## config.mk

```make
export PLATFORM = ihp-sg13g2
export DESIGN_NAME = game_tick_gen
export DESIGN_NICKNAME = d
export VERILOG_FILES = /design/src/rtl/game_tick_pkg.sv /design/src/rtl/game_tick_channel.sv /design/src/rtl/game_tick_gen.sv
export SDC_FILE = /design/constraint.sdc
export NUM_CORES = 1
export LEC_CHECK = 0
export ABC_AREA = 1
export ABC_CLOCK_PERIOD_IN_PS = 4700
export BUFFER_PORTS_ARGS = -buffer_cell sg13g2_buf_2
export CORE_MARGIN = 20
export CORE_UTILIZATION = 40
export CTS_CLUSTER_DIAMETER = 200
export CTS_CLUSTER_SIZE = 5
export DETAILED_ROUTE_END_ITERATION = 8
export GPL_ROUTABILITY_DRIVEN = 0
export PLACE_DENSITY = 0.62
export REMOVE_ABC_BUFFERS = 1
export SETUP_SLACK_MARGIN = 0.02
export SYNTH_ARGS = -nofsm -noshare
export SYNTH_HDL_FRONTEND = slang
export SYNTH_SLANG_ARGS = --single-unit
```

## constraint.sdc

```tcl
create_clock -name clk -period 4.7 [get_ports clk]
set_input_delay 0.235 -clock clk [delete_from_list [all_inputs] [get_ports clk]]
set_output_delay 0.235 -clock clk [all_outputs]
set_load 0.01 [all_outputs]
```

## src/rtl/game_tick_pkg.sv

```systemverilog
// Shared constants for the game timebase.
// Contents:
//   MODE_*    2-bit channel mode encodings (off, strobe, toggle, one-shot)
//   CLK_HZ    board clock frequency
//   HALF_SEC  clock cycles in half a second (default channel period)
//   arm_ok    decides whether a channel with a given mode/period counts at all
package game_tick_pkg;

  localparam logic [1:0] MODE_OFF     = 2'b00;
  localparam logic [1:0] MODE_STROBE  = 2'b01;
  localparam logic [1:0] MODE_TOGGLE  = 2'b10;
  localparam logic [1:0] MODE_ONESHOT = 2'b11;

  localparam int unsigned CLK_HZ   = 50_000_000;
  localparam int unsigned HALF_SEC = 25_000_000;

  // A zero period is treated exactly like off: never armed, never fires.
  function automatic logic arm_ok(input logic [1:0] mode, input logic period_nz);
    return (mode != MODE_OFF) && period_nz;
  endfunction

endpackage

```

## src/rtl/game_tick_channel.sv

```systemverilog
// One timebase channel: period/mode registers, counter and event flops.
// Ports:
//   clk, resetn           board clock, async active-low reset
//   enable                run; low pauses the counter (tick forced low)
//   clear                 restart this channel with its current settings
//   load                  load load_period/load_mode and restart
//   load_period [CNT_W]   new period P
//   load_mode   [2]       new mode
//   tick, level, busy     registered outputs
module game_tick_channel
  import game_tick_pkg::*;
#(
  parameter int          CNT_W          = 27,
  parameter int unsigned DEFAULT_PERIOD = HALF_SEC,
  parameter logic [1:0]  DEFAULT_MODE   = MODE_TOGGLE
) (
  input  logic             clk,
  input  logic             resetn,
  input  logic             enable,
  input  logic             clear,
  input  logic             load,
  input  logic [CNT_W-1:0] load_period,
  input  logic [1:0]       load_mode,
  output logic             tick,
  output logic             level,
  output logic             busy
);

  localparam logic [CNT_W-1:0] RST_PERIOD = CNT_W'(DEFAULT_PERIOD);
  localparam logic             RST_BUSY   = (DEFAULT_MODE != MODE_OFF) && (DEFAULT_PERIOD != 0);

  logic [CNT_W-1:0] period_q, period_d;
  logic [1:0]       mode_q, mode_d;
  logic [CNT_W-1:0] cnt_q, cnt_d;
  logic             tick_q, tick_d;
  logic             level_q, level_d;
  logic             busy_q, busy_d;
  logic [CNT_W-1:0] period_m1;

  // Only meaningful while busy, which implies a non-zero period.
  assign period_m1 = period_q - CNT_W'(1);

  always_comb begin
    period_d = period_q;
    mode_d   = mode_q;
    cnt_d    = cnt_q;
    tick_d   = 1'b0;
    level_d  = level_q;
    busy_d   = busy_q;
    if (load || clear) begin
      // Restart beats any terminal count this cycle, so no event escapes.
      if (load) begin
        period_d = load_period;
        mode_d   = load_mode;
      end
      cnt_d   = '0;
      level_d = 1'b0;
      busy_d  = arm_ok(mode_d, period_d != '0);
    end else if (mode_q == MODE_OFF) begin
      cnt_d = '0;
    end else if (busy_q && enable) begin
      if (cnt_q == period_m1) begin
        cnt_d = '0;
        case (mode_q)
          MODE_STROBE:  tick_d = 1'b1;
          MODE_TOGGLE:  level_d = ~level_q;
          MODE_ONESHOT: begin
            tick_d = 1'b1;
            busy_d = 1'b0;
          end
          default: ;
        endcase
      end else begin
        cnt_d = cnt_q + CNT_W'(1);
      end
    end
  end

  always_ff @(posedge clk or negedge resetn) begin
    if (!resetn) begin
      period_q <= RST_PERIOD;
      mode_q   <= DEFAULT_MODE;
      cnt_q    <= '0;
      tick_q   <= 1'b0;
      level_q  <= 1'b0;
      busy_q   <= RST_BUSY;
    end else begin
      period_q <= period_d;
      mode_q   <= mode_d;
      cnt_q    <= cnt_d;
      tick_q   <= tick_d;
      level_q  <= level_d;
      busy_q   <= busy_d;
    end
  end

  assign tick  = tick_q;
  assign level = level_q;
  assign busy  = busy_q;

endmodule

```

## src/rtl/game_tick_gen.sv

```systemverilog
// Multi-channel timebase for game logic.
// Ports:
//   clk, resetn         board clock, async active-low reset
//   enable              global run/pause
//   clear               synchronous restart of all channels
//   cfg_we, cfg_ch      configuration write strobe and target channel
//   cfg_period, cfg_mode  settings written on cfg_we
//   tick  [NUM_CH]      one-cycle event pulses (strobe / one-shot)
//   level [NUM_CH]      square-wave outputs (toggle)
//   busy  [NUM_CH]      channel armed and counting
module game_tick_gen
  import game_tick_pkg::*;
#(
  parameter int          CNT_W          = 27,
  parameter int          NUM_CH         = 4,
  parameter int unsigned DEFAULT_PERIOD = HALF_SEC,
  parameter logic [1:0]  DEFAULT_MODE   = MODE_TOGGLE,
  localparam int         CH_W           = (NUM_CH > 1) ? $clog2(NUM_CH) : 1
) (
  input  logic              clk,
  input  logic              resetn,
  input  logic              enable,
  input  logic              clear,
  input  logic              cfg_we,
  input  logic [CH_W-1:0]   cfg_ch,
  input  logic [CNT_W-1:0]  cfg_period,
  input  logic [1:0]        cfg_mode,
  output logic [NUM_CH-1:0] tick,
  output logic [NUM_CH-1:0] level,
  output logic [NUM_CH-1:0] busy
);

  for (genvar gi = 0; gi < NUM_CH; gi++) begin : g_ch
    logic load;

    // Out-of-range channel numbers match no instance and are dropped.
    assign load = cfg_we && (cfg_ch == CH_W'(gi));

    game_tick_channel #(
      .CNT_W          (CNT_W),
      .DEFAULT_PERIOD (DEFAULT_PERIOD),
      .DEFAULT_MODE   (DEFAULT_MODE)
    ) u_ch (
      .clk         (clk),
      .resetn      (resetn),
      .enable      (enable),
      .clear       (clear),
      .load        (load),
      .load_period (cfg_period),
      .load_mode   (cfg_mode),
      .tick        (tick[gi]),
      .level       (level[gi]),
      .busy        (busy[gi])
    );
  end

endmodule

```

==> flow_metrics.py, run 1 <==
metrics = {
    "logic_synthesis": {
        "ys_ff_latch": 236,
        "postSynthCellCount": 1750,
        "ys_types": 34,
        "yosysMostFrequentCell": "nand2_1",
        "yosys_warnings": 1,
        "ys.flop_type": "dfrbpq_1",
        "yosysTopAreaCell": "dfrbpq_1",
        "synth_seq_area_share_pct": 45.8,
        "synth.top_cell.area_share_pct": 45.8,
        "synth_commonest_cells": "nand2_1 (319), dfrbpq_1 (236), inv_1 (215)",
        "syn_area_per_cell_um2": 14.4,
        "ys_top_cells_by_area": "dfrbpq_1 (46%), nand2_1 (9.2%), xnor2_1 (9.0%), nor2_1 (4.7%), inv_1 (4.6%)",
        "syn_area_mm2": 0.0252,
    },
    "timing": {
        "layout_setup_ws_ns": 1.07,
        "whs_ns": 0.124,
        "min_period_ns": 3.63,
        "fin_crit_sh_pct": 77.3,
        "hold_viol": 0,
        "slew_violations": 0,
        "grt_setup_unrepaired": "false",
        "finalClockSkew_ns": 0.00780,
        "fmax_mhz": 275,
        "finalSetupViolCount": 0,
        "slew_headroom_pct": 70.4,
        "setup_tns_ns": 0,
        "worst_slew_pin_slew_ns": 0.742,
        "drv_fanout": 0,
    },
    "route": {
        "drc_errors": 0,
        "maxUsedRoutingLayer": "Metal4",
        "vias": 11200,
        "routed_wl_mm": 48.0,
        "wl_metal2_mm": 25.8,
        "wl_metal3_mm": 21.2,
        "first_pass_iters": 5,
        "drt_iter0_drc": 394,
        "drtAntennaViolNets": 0,
        "dr_wl_metal4_mm": 1.08,
        "vias_per_cell": 5.93,
        "wl_per_cell_um": 25.5,
    },
    "critical_path": {
        "crit_family": "simple AND/OR/NAND/NOR gates",
        "worstPathRequired_ns": 4.89,
        "crit_type": "flop to flop",
        "cp_max_fo": 8,
        "cpPeakStageDelay_ns": 0.28,
        "rrSetupSlack_ns": 1.07,
        "cpMostUsedCell": "nor2_2",
        "worstSetupStartpointType": "flop",
        "worstPathArrival_ns": 3.83,
        "cpMaxStageDelayCell": "nand4_1",
        "endpoint_kind": "flop",
        "cp_num_buf_inv": 4,
    },
    "placement": {
        "port-buffer-count": 47,
        "dp_hpwl_mm": 37.2,
        "dpl_worst_slack_ns": 1.05,
        "dpl_cell_area_mm2": 0.0256,
    },
    "layout": {
        "post_route_cells_drive_above_1_share_pct": 10.6,
        "fillCellCount": 3740,
        "n_antenna_cell": 0,
        "nets": 1919,
        "design_area_mm2": 0.0281,
        "area_growth_pct": 11.1,
    },
    "grt": {
        "antenna_found_initial": 0,
        "grt_pass1_vias": 11500,
        "grtUsageTotal_pct": 7.42,
        "grt_max_degree": 9,
        "gr-total-overflow": 0,
        "grt_pass1_wl_mm": 74.6,
    },
    "min_path": {
        "hold_class": "input port to flop",
    },
    "cts": {
        "clockBufferDepth": 3,
        "htreeDepth": 3,
        "root_buffer": "buf_8",
        "tritoncts": "built",
        "cts_buffers": 57,
        "cts.sinks": 236,
        "cts_resized": 0,
        "insertion_delay_ns": 0.31,
        "clkTransAtPathRegs_ns": 0.02,
        "cts_hold_buf": 0,
        "cts_setup_buffers": 0,
    },
    "floorplanning": {
        "ioPinCount": 48,
        "coreArea_mm2": 0.0616,
        "start_util_pct": 41.0,
        "taps": 0,
        "die_y_um": 291,
        "dieArea_mm2": 0.0848,
        "die_w_um": 291,
        "fp-row-count": 65,
    },
    "job": {
        "maxCapViolCount": 0,
    },
    "power": {
        "peakVddDrop_v": 0.00327,
        "cellPowerDensity_mw_per_mm2": 212,
        "finalPower_mw": 5.95,
        "p_leak_nw": 2230,
    },
    "outcome": {
        "outcome": "complete, no violations",
    },
}
-- stage by stage --
stage | cells | util [%]
after global routing | 1883 | 45.6
after CTS | 1883 | 45.6
after detailed placement | 1824 | 41.6
after global placement | 1824 | 41.6
final | 1883 | 45.6
after floorplan | 1688 | -
-- worst paths after layout --
path / from / endpoint / cells past startpoint
min in group asynchronous: resetn / g_ch[3].u_ch.tick / 2
worst max register to register: g_ch[1].u_ch.period_q[0] / g_ch[1].u_ch.cnt_q[14] / 25
worst min-delay path: cfg_period[23] / g_ch[3].u_ch.period_q[23] / 3
worst min register to register: g_ch[1].u_ch.mode_q[0] / g_ch[1].u_ch.tick / 1
max in group asynchronous: resetn / g_ch[0].u_ch.cnt_q[5] / 7
worst max-delay path: g_ch[1].u_ch.period_q[0] / g_ch[1].u_ch.cnt_q[14] / 25
-- kinds of logic (layout without fill, tap and decap cells) --
family	Yosys count	count (layout)	synth area share, %
simple gates	856	856	29.1
compound gates	200	200	7.38
buf+inv	279	412	7.40
flops	236	236	45.8
xor+xnor	179	179	10.3
-- layout by cell type, fill, tap and decap left out, types with 15 or more instances in the layout --
cell type	count
o21ai_1	121
nor3_2	15
nand2b_1	33
nor2b_1	27
a21oi_1	68
buf_16	48
nor2_2	59
nand2_1	319
nor4_1	24
nor3_1	45
nand3_1	91
dfrbpq_1	236
buf_1	89
buf_2	47
xnor2_1	156
nand4_1	40
inv_1	216
xor2_1	23
nor2_1	164
-- sequential cells by signal (all words and copies together) (netlist names) --
name,count
g_ch.u_ch.level,4
g_ch.u_ch.busy,4
g_ch.u_ch.period_q,108
g_ch.u_ch.tick,4
g_ch.u_ch.cnt_q,108
g_ch.u_ch.mode_q,8
-- cell type report --
type	count	area, um2	area share [%]
Clock buffer	58	2410	8.60
Clock inverter	1	5.44	0.0194
Inverter	217	1190	4.24
Multi-Input combinational cell	1235	11800	42.1
Sequential cell	236	11600	41.2
Timing Repair Buffer	136	1070	3.82
-- metal layers --
layer	track usage [%]	vias up
Metal4	0.187	0
Metal2	18.1	4946
Metal1	-	6050
Metal3	12.0	169
Metal5	0	-
-- worst register-to-register path: stages, from the launching register on --
cell and delay [ns]:
dfrbpq_1 0.20, nor2_2 0.09, nand3_1 0.18, nor2_2 0.09
nand2b_2 0.09, nor2_2 0.07, nand3_1 0.15, nor2_2 0.13
nand2_2 0.08, nor2_2 0.08, nand4_1 0.28, nor3_2 0.17
nand4_1 0.22, nor2_2 0.14, nand4_1 0.27, o21ai_1 0.18
nand2_1 0.10, nand2b_2 0.06, inv_4 0.03, nor2b_2 0.04
nand3_1 0.13, a21oi_2 0.13, buf_1 0.15, buf_1 0.15
buf_1 0.25, nor2_2 0.07
-- power breakdown --
part	total, mW	switching (mW)	internal [mW]
clock	2.34	0.707	1.63
sequential	3.04	0.102	2.93
combinational	0.580	0.364	0.216
total	5.95	1.17	4.78
(Power assumes the default switching activity.)
==> run 2, diff against run 1 <==
Settings changed: ABC_CLOCK_PERIOD_IN_PS 4700 to 3200, PLACE_DENSITY 0.62 to 0.64.
Clock period 4.7 ns to 3.2 ns, I/O delays scaled along.
==> flow_metrics.py, run 2 (synthesis gave the netlist of run 1 again) <==
metrics = {
    "layout": {
        "final_cells": 1936,
        "n_antenna_cell": 0,
        "reg_top3": "g_ch.u_ch.cnt_q: 108 flops, g_ch.u_ch.period_q: 108 flops, g_ch.u_ch.mode_q: 8 flops",
        "nets": 1972,
        "final_common_cell": "nand2_1",
        "layout_common_cells": "nand2_1 (317), dfrbpq_1 (236), inv_1 (216), nor2_1 (164), xnor2_1 (156)",
        "area_growth_pct": 13.1,
        "fillCellCount": 3714,
        "post_route_cells_drive_above_1_share_pct": 11.6,
        "fin_util_pct": 46.4,
    },
    "placement": {
        "port-buffer-count": 47,
        "dp_hpwl_mm": 37.4,
        "dpl_worst_slack_ns": 0.0669,
        "dp.cells": 1840,
    },
    "job": {
        "maxCapViolCount": 0,
    },
    "grt": {
        "grt_pass1_vias": 11600,
        "gr-total-overflow": 0,
        "grtUsageTotal_pct": 7.50,
        "antenna_found_initial": 0,
        "grt_max_degree": 9,
        "grt_pass1_wl_mm": 75.7,
    },
    "timing": {
        "finalClockSkew_ns": 0.00852,
        "layout_setup_ws_ns": 0.258,
        "drv_fanout": 0,
        "hold_viol": 0,
        "setup_tns_ns": 0,
        "min_period_ns": 2.94,
        "slew_violations": 0,
        "fmax_mhz": 340,
        "finalSetupViolCount": 0,
        "grt_setup_unrepaired": "true",
        "fin_crit_sh_pct": 91.9,
        "slew_headroom_pct": 86.6,
        "worst_slew_pin_slew_ns": 0.336,
    },
    "critical_path": {
        "worstPathRequired_ns": 3.40,
        "worstSetupStartpointType": "flop",
        "reg2reg_from": "g_ch[1].u_ch.period_q[0]",
        "cp_max_fo": 8,
        "endpoint_kind": "flop",
        "crit_type": "flop to flop",
        "critPathLaunch": "g_ch[1].u_ch.period_q[0]",
        "worstPathArrival_ns": 3.14,
    },
    "floorplanning": {
        "dieArea_mm2": 0.0848,
        "ioPinCount": 48,
        "die_w_um": 291,
        "coreArea_mm2": 0.0616,
        "taps": 0,
        "start_util_pct": 41.0,
        "die_y_um": 291,
        "fp-row-count": 65,
    },
    "cts": {
        "insertion_delay_ns": 0.32,
        "cts_buffers": 57,
        "clkTransAtPathRegs_ns": 0.02,
        "cts_hold_buf": 0,
        "htreeDepth": 3,
        "cts.sinks": 236,
        "root_buffer": "buf_8",
        "clockBufferDepth": 3,
        "tritoncts": "built",
    },
    "power": {
        "p_clk_share_pct": 39.1,
        "peakVddDrop_v": 0.00665,
        "finalPower_mw": 8.77,
        "switchingPower_mw": 1.73,
        "switching_share_pct": 19.7,
        "cellPowerDensity_mw_per_mm2": 307,
        "intPower_mw": 7.04,
        "pwr-share-comb_pct": 10.0,
        "p_leak_nw": 2200,
        "seqPwrFrac_pct": 50.8,
    },
    "route": {
        "routed_wl_mm": 49.0,
        "vias_per_cell": 5.97,
        "vias": 11600,
        "drc_errors": 0,
        "drtAntennaViolNets": 0,
        "drt_iter0_drc": 493,
        "wl_per_cell_um": 25.3,
        "first_pass_iters": 5,
    },
    "outcome": {
        "outcome": "complete, no violations",
    },
    "min_path": {
        "hold_start": "cfg_period[23]",
        "hold_class": "input port to flop",
    },
}
## run 2: what timing repair did
item | CTS | global route
setup buffers | 0 | 37
gates resized for setup | 0 | 12
setup endpoints to repair | 0 | 101
hold endpoints to repair | 0 | 0
## run 2: critical path, stage by stage, from the launching register on
cell and delay (ns):
dfrbpq_1 0.20, nor2_2 0.09, nand3_1 0.11, nor2_2 0.07, nand2b_2 0.08, nor2_2 0.07, nand3_1 0.16, nor2_2 0.14
nand2_2 0.08, nor2_2 0.08, nand4_1 0.13, buf_1 0.11, nor3_2 0.11, nand4_1 0.18, nor2_2 0.10, nand4_1 0.13
buf_4 0.12, nor2_2 0.05, nand2b_2 0.07, xor2_1 0.13, nor3_2 0.11, nand3_1 0.13, a21oi_2 0.11, buf_2 0.11
buf_4 0.13, nor2_2 0.04
## run 2: area by class of cell
cell class / instances / area [um2] / share of cell area, %
multi-input combinational: 1235 / 11800 / 41.4
sequential: 236 / 11600 / 40.5
clock buffer: 58 / 2410 / 8.45
timing repair buffer: 189 / 1560 / 5.46
inverter: 217 / 1190 / 4.16
clock inverter: 1 / 5.44 / 0.0191
## run 2: power by group through the flow
stage / clock, mW / sequential (mW) / combinational (mW)
3_3_place_gp: 0 / 4.48 / 0.843
6_report: 3.43 / 4.46 / 0.881
4_1_cts: 3.46 / 4.46 / 0.865
2_1_floorplan: 0 / 4.44 / 0.601
3_5_place_dp: 0 / 4.48 / 0.859
5_1_grt: 3.57 / 4.48 / 0.991
## run 2: per-stage QoR
stage	area (um2)	hold WS, ns
after global routing	28600	0.0286
after CTS	28200	0.0290
final	28600	0.0569
after floorplan	24600	0.243
after global placement	25800	0.289
after detailed placement	25800	0.289
## run 2: path summary, 6_finish.rpt
path,endpoint,depth (start not counted),slack (ns)
hold / removal,g_ch[3].u_ch.period_q[23],3,0.06
hold reg to reg,g_ch[1].u_ch.tick,1,0.30
max in group asynchronous,g_ch[2].u_ch.cnt_q[11],5,2.05
min in group asynchronous,g_ch[3].u_ch.cnt_q[23],1,0.11
setup / recovery,g_ch[1].u_ch.cnt_q[20],25,0.26
setup reg to reg,g_ch[1].u_ch.cnt_q[20],25,0.26
## run 2: routing by layer
layer	routed length (um)	up-vias	GRT usage, %
Metal4	966	2	0
Metal3	21500	146	12.2
Metal2	26600	5261	18.5
Metal5	8	-	0
Metal1	-	6156	-
==> run 3, diff against run 2 <==
Settings changed: CELL_PAD_IN_SITES_DETAIL_PLACEMENT set to 1, CELL_PAD_IN_SITES_GLOBAL_PLACEMENT set to 1, PLACE_DENSITY 0.64 to 0.76.
==> flow_metrics.py, run 3 (synthesis gave the netlist of run 1 again) <==
metrics = {
    "power": {
        "cellPowerDensity_mw_per_mm2": 307,
        "p_leak_nw": 2010,
        "finalPower_mw": 8.84,
        "peakVddDrop_v": 0.00476,
    },
    "timing": {
        "finalSetupViolCount": 0,
        "slew_violations": 0,
        "fin_crit_sh_pct": 93.4,
        "drv_fanout": 0,
        "fmax_mhz": 334,
        "finalClockSkew_ns": 0.0159,
        "worst_slew_pin_slew_ns": 0.325,
        "grt_setup_unrepaired": "true",
        "hold_viol": 0,
        "whs_ns": 0.0539,
        "min_period_ns": 2.99,
        "setup_tns_ns": 0,
        "slew_headroom_pct": 87.0,
    },
    "route": {
        "drt_iter0_drc": 512,
        "vias": 11800,
        "wl_per_cell_um": 28.1,
        "drtAntennaViolNets": 0,
        "first_pass_iters": 5,
        "routed_wl_mm": 54.8,
        "drc_errors": 0,
        "vias_per_cell": 6.06,
    },
    "grt": {
        "antenna_found_initial": 0,
        "grt_max_degree": 9,
        "grt_pass1_wl_mm": 84.2,
        "grt_pass1_vias": 12400,
        "grtUsageTotal_pct": 8.35,
        "gr-total-overflow": 0,
    },
    "layout": {
        "reg_top3": "g_ch.u_ch.cnt_q: 108 flops, g_ch.u_ch.period_q: 108 flops, g_ch.u_ch.mode_q: 8 flops",
        "area_growth_pct": 14.0,
        "regArea_mm2": 0.0116,
        "nets": 1982,
        "fillCellCount": 4320,
        "n_antenna_cell": 0,
        "post_route_cells_drive_above_1_share_pct": 11.9,
        "multi_input_area_mm2": 0.0119,
        "final_common_cell": "nand2_1",
        "layout_common_cells": "nand2_1 (318), dfrbpq_1 (234), inv_1 (216), nor2_1 (163), xnor2_1 (156)",
    },
    "cts": {
        "clkTransAtPathRegs_ns": 0.02,
        "tritoncts": "built",
        "cts.sinks": 236,
        "root_buffer": "buf_8",
        "cts_buffers": 57,
        "insertion_delay_ns": 0.33,
        "clockBufferDepth": 3,
        "htreeDepth": 3,
    },
    "job": {
        "maxCapViolCount": 0,
    },
    "placement": {
        "dp_hpwl_mm": 41.9,
        "port-buffer-count": 47,
    },
    "floorplanning": {
        "fp-row-count": 65,
        "ioPinCount": 48,
        "coreArea_mm2": 0.0616,
        "die_w_um": 291,
        "die_y_um": 291,
        "taps": 0,
        "start_util_pct": 41.0,
        "dieArea_mm2": 0.0848,
    },
    "outcome": {
        "outcome": "complete, no violations",
    },
    "critical_path": {
        "worstPathArrival_ns": 3.18,
        "crit_type": "flop to flop",
        "endpoint_kind": "flop",
        "cp_max_fo": 5,
        "worstPathRequired_ns": 3.39,
        "worstSetupStartpointType": "flop",
    },
    "min_path": {
        "hold_class": "input port to flop",
    },
}
-- run 3: cell types whose count changed in the layout (fill, tap and decap cells not counted), sizes merged --
cell / before / now
buf: 247 / 257
-- run 3: per-stage QoR --
step | cells | worst slack [ns] | utilization [%] | area, um2
after detailed placement | 1841 | 0.0573 | 41.9 | 25800
final | 1946 | 0.210 | 46.7 | 28800
after CTS | 1900 | 0.0411 | 45.8 | 28200
after global routing | 1946 | -0.0747 | 46.7 | 28800
after global placement | 1841 | 0.205 | 41.9 | 25800
after floorplan | 1688 | -0.974 | - | 24600
-- run 3: path summary, 6_finish.rpt --
path	startpoint	to	slack, ns	cells after the start
setup / recovery	g_ch[2].u_ch.period_q[0]	g_ch[2].u_ch.cnt_q[1]	0.21	25
hold / removal	cfg_period[23]	g_ch[3].u_ch.period_q[23]	0.05	3
setup reg to reg	g_ch[2].u_ch.period_q[0]	g_ch[2].u_ch.cnt_q[1]	0.21	25
hold reg to reg	g_ch[3].u_ch.cnt_q[19]	g_ch[3].u_ch.cnt_q[19]	0.30	2
max in group asynchronous	resetn	g_ch[2].u_ch.cnt_q[8]	2.12	5
min in group asynchronous	resetn	g_ch[1].u_ch.mode_q[1]	0.10	1
-- run 3: final cells by class --
cell class,count,area share (%)
multi-input cells,1235,41.2
inverters,217,4.13
flip-flops and latches,236,40.2
clock inverters,1,0.0189
repair buffers,199,6.02
clock buffers,58,8.39
-- run 3: critical path, cell delays in order (launching register included) --
cell and delay, ns:
dfrbpq_1 0.21, nor2_2 0.10, nand3_1 0.13, nor2_2 0.08, nand2b_2 0.09, nor2_2 0.08, nand4_1 0.21, nor2_2 0.12
nand3_1 0.13, nand2b_1 0.14, nor2_2 0.09, nand4_1 0.13, nand2b_2 0.15, nor2_2 0.08, nand3_1 0.11, buf_1 0.10
nor2b_1 0.08, xnor2_1 0.11, nor3_2 0.14, nand3_1 0.12, buf_4 0.10, a21oi_2 0.08, buf_8 0.10, buf_1 0.08
buf_1 0.07, nor3_1 0.03
-- run 3: where the power goes --
part | total, mW | internal, mW | switching [mW]
combinational | 0.931 | 0.353 | 0.578
sequential | 4.46 | 4.31 | 0.153
clock | 3.45 | 2.39 | 1.05
total | 8.84 | 7.06 | 1.78
-- run 3: what timing repair did --
item                       in CTS  in global routing
setup buffers                   0                 46
resized for setup               0                 32
setup endpoints to repair       0                102
hold buffers                    0                  0
-- run 3: layer usage --
metal   global-route usage, %  routed length [um]  vias to the layer above  part of all wire, %
Metal1                      -                   -                     6186                    -
Metal2                   21.1               30400                     5473                   56
Metal5                      0                  48                        -                0.088
Metal3                   13.0               23300                      131                   42
Metal4                  0.132                1060                        2                  1.9
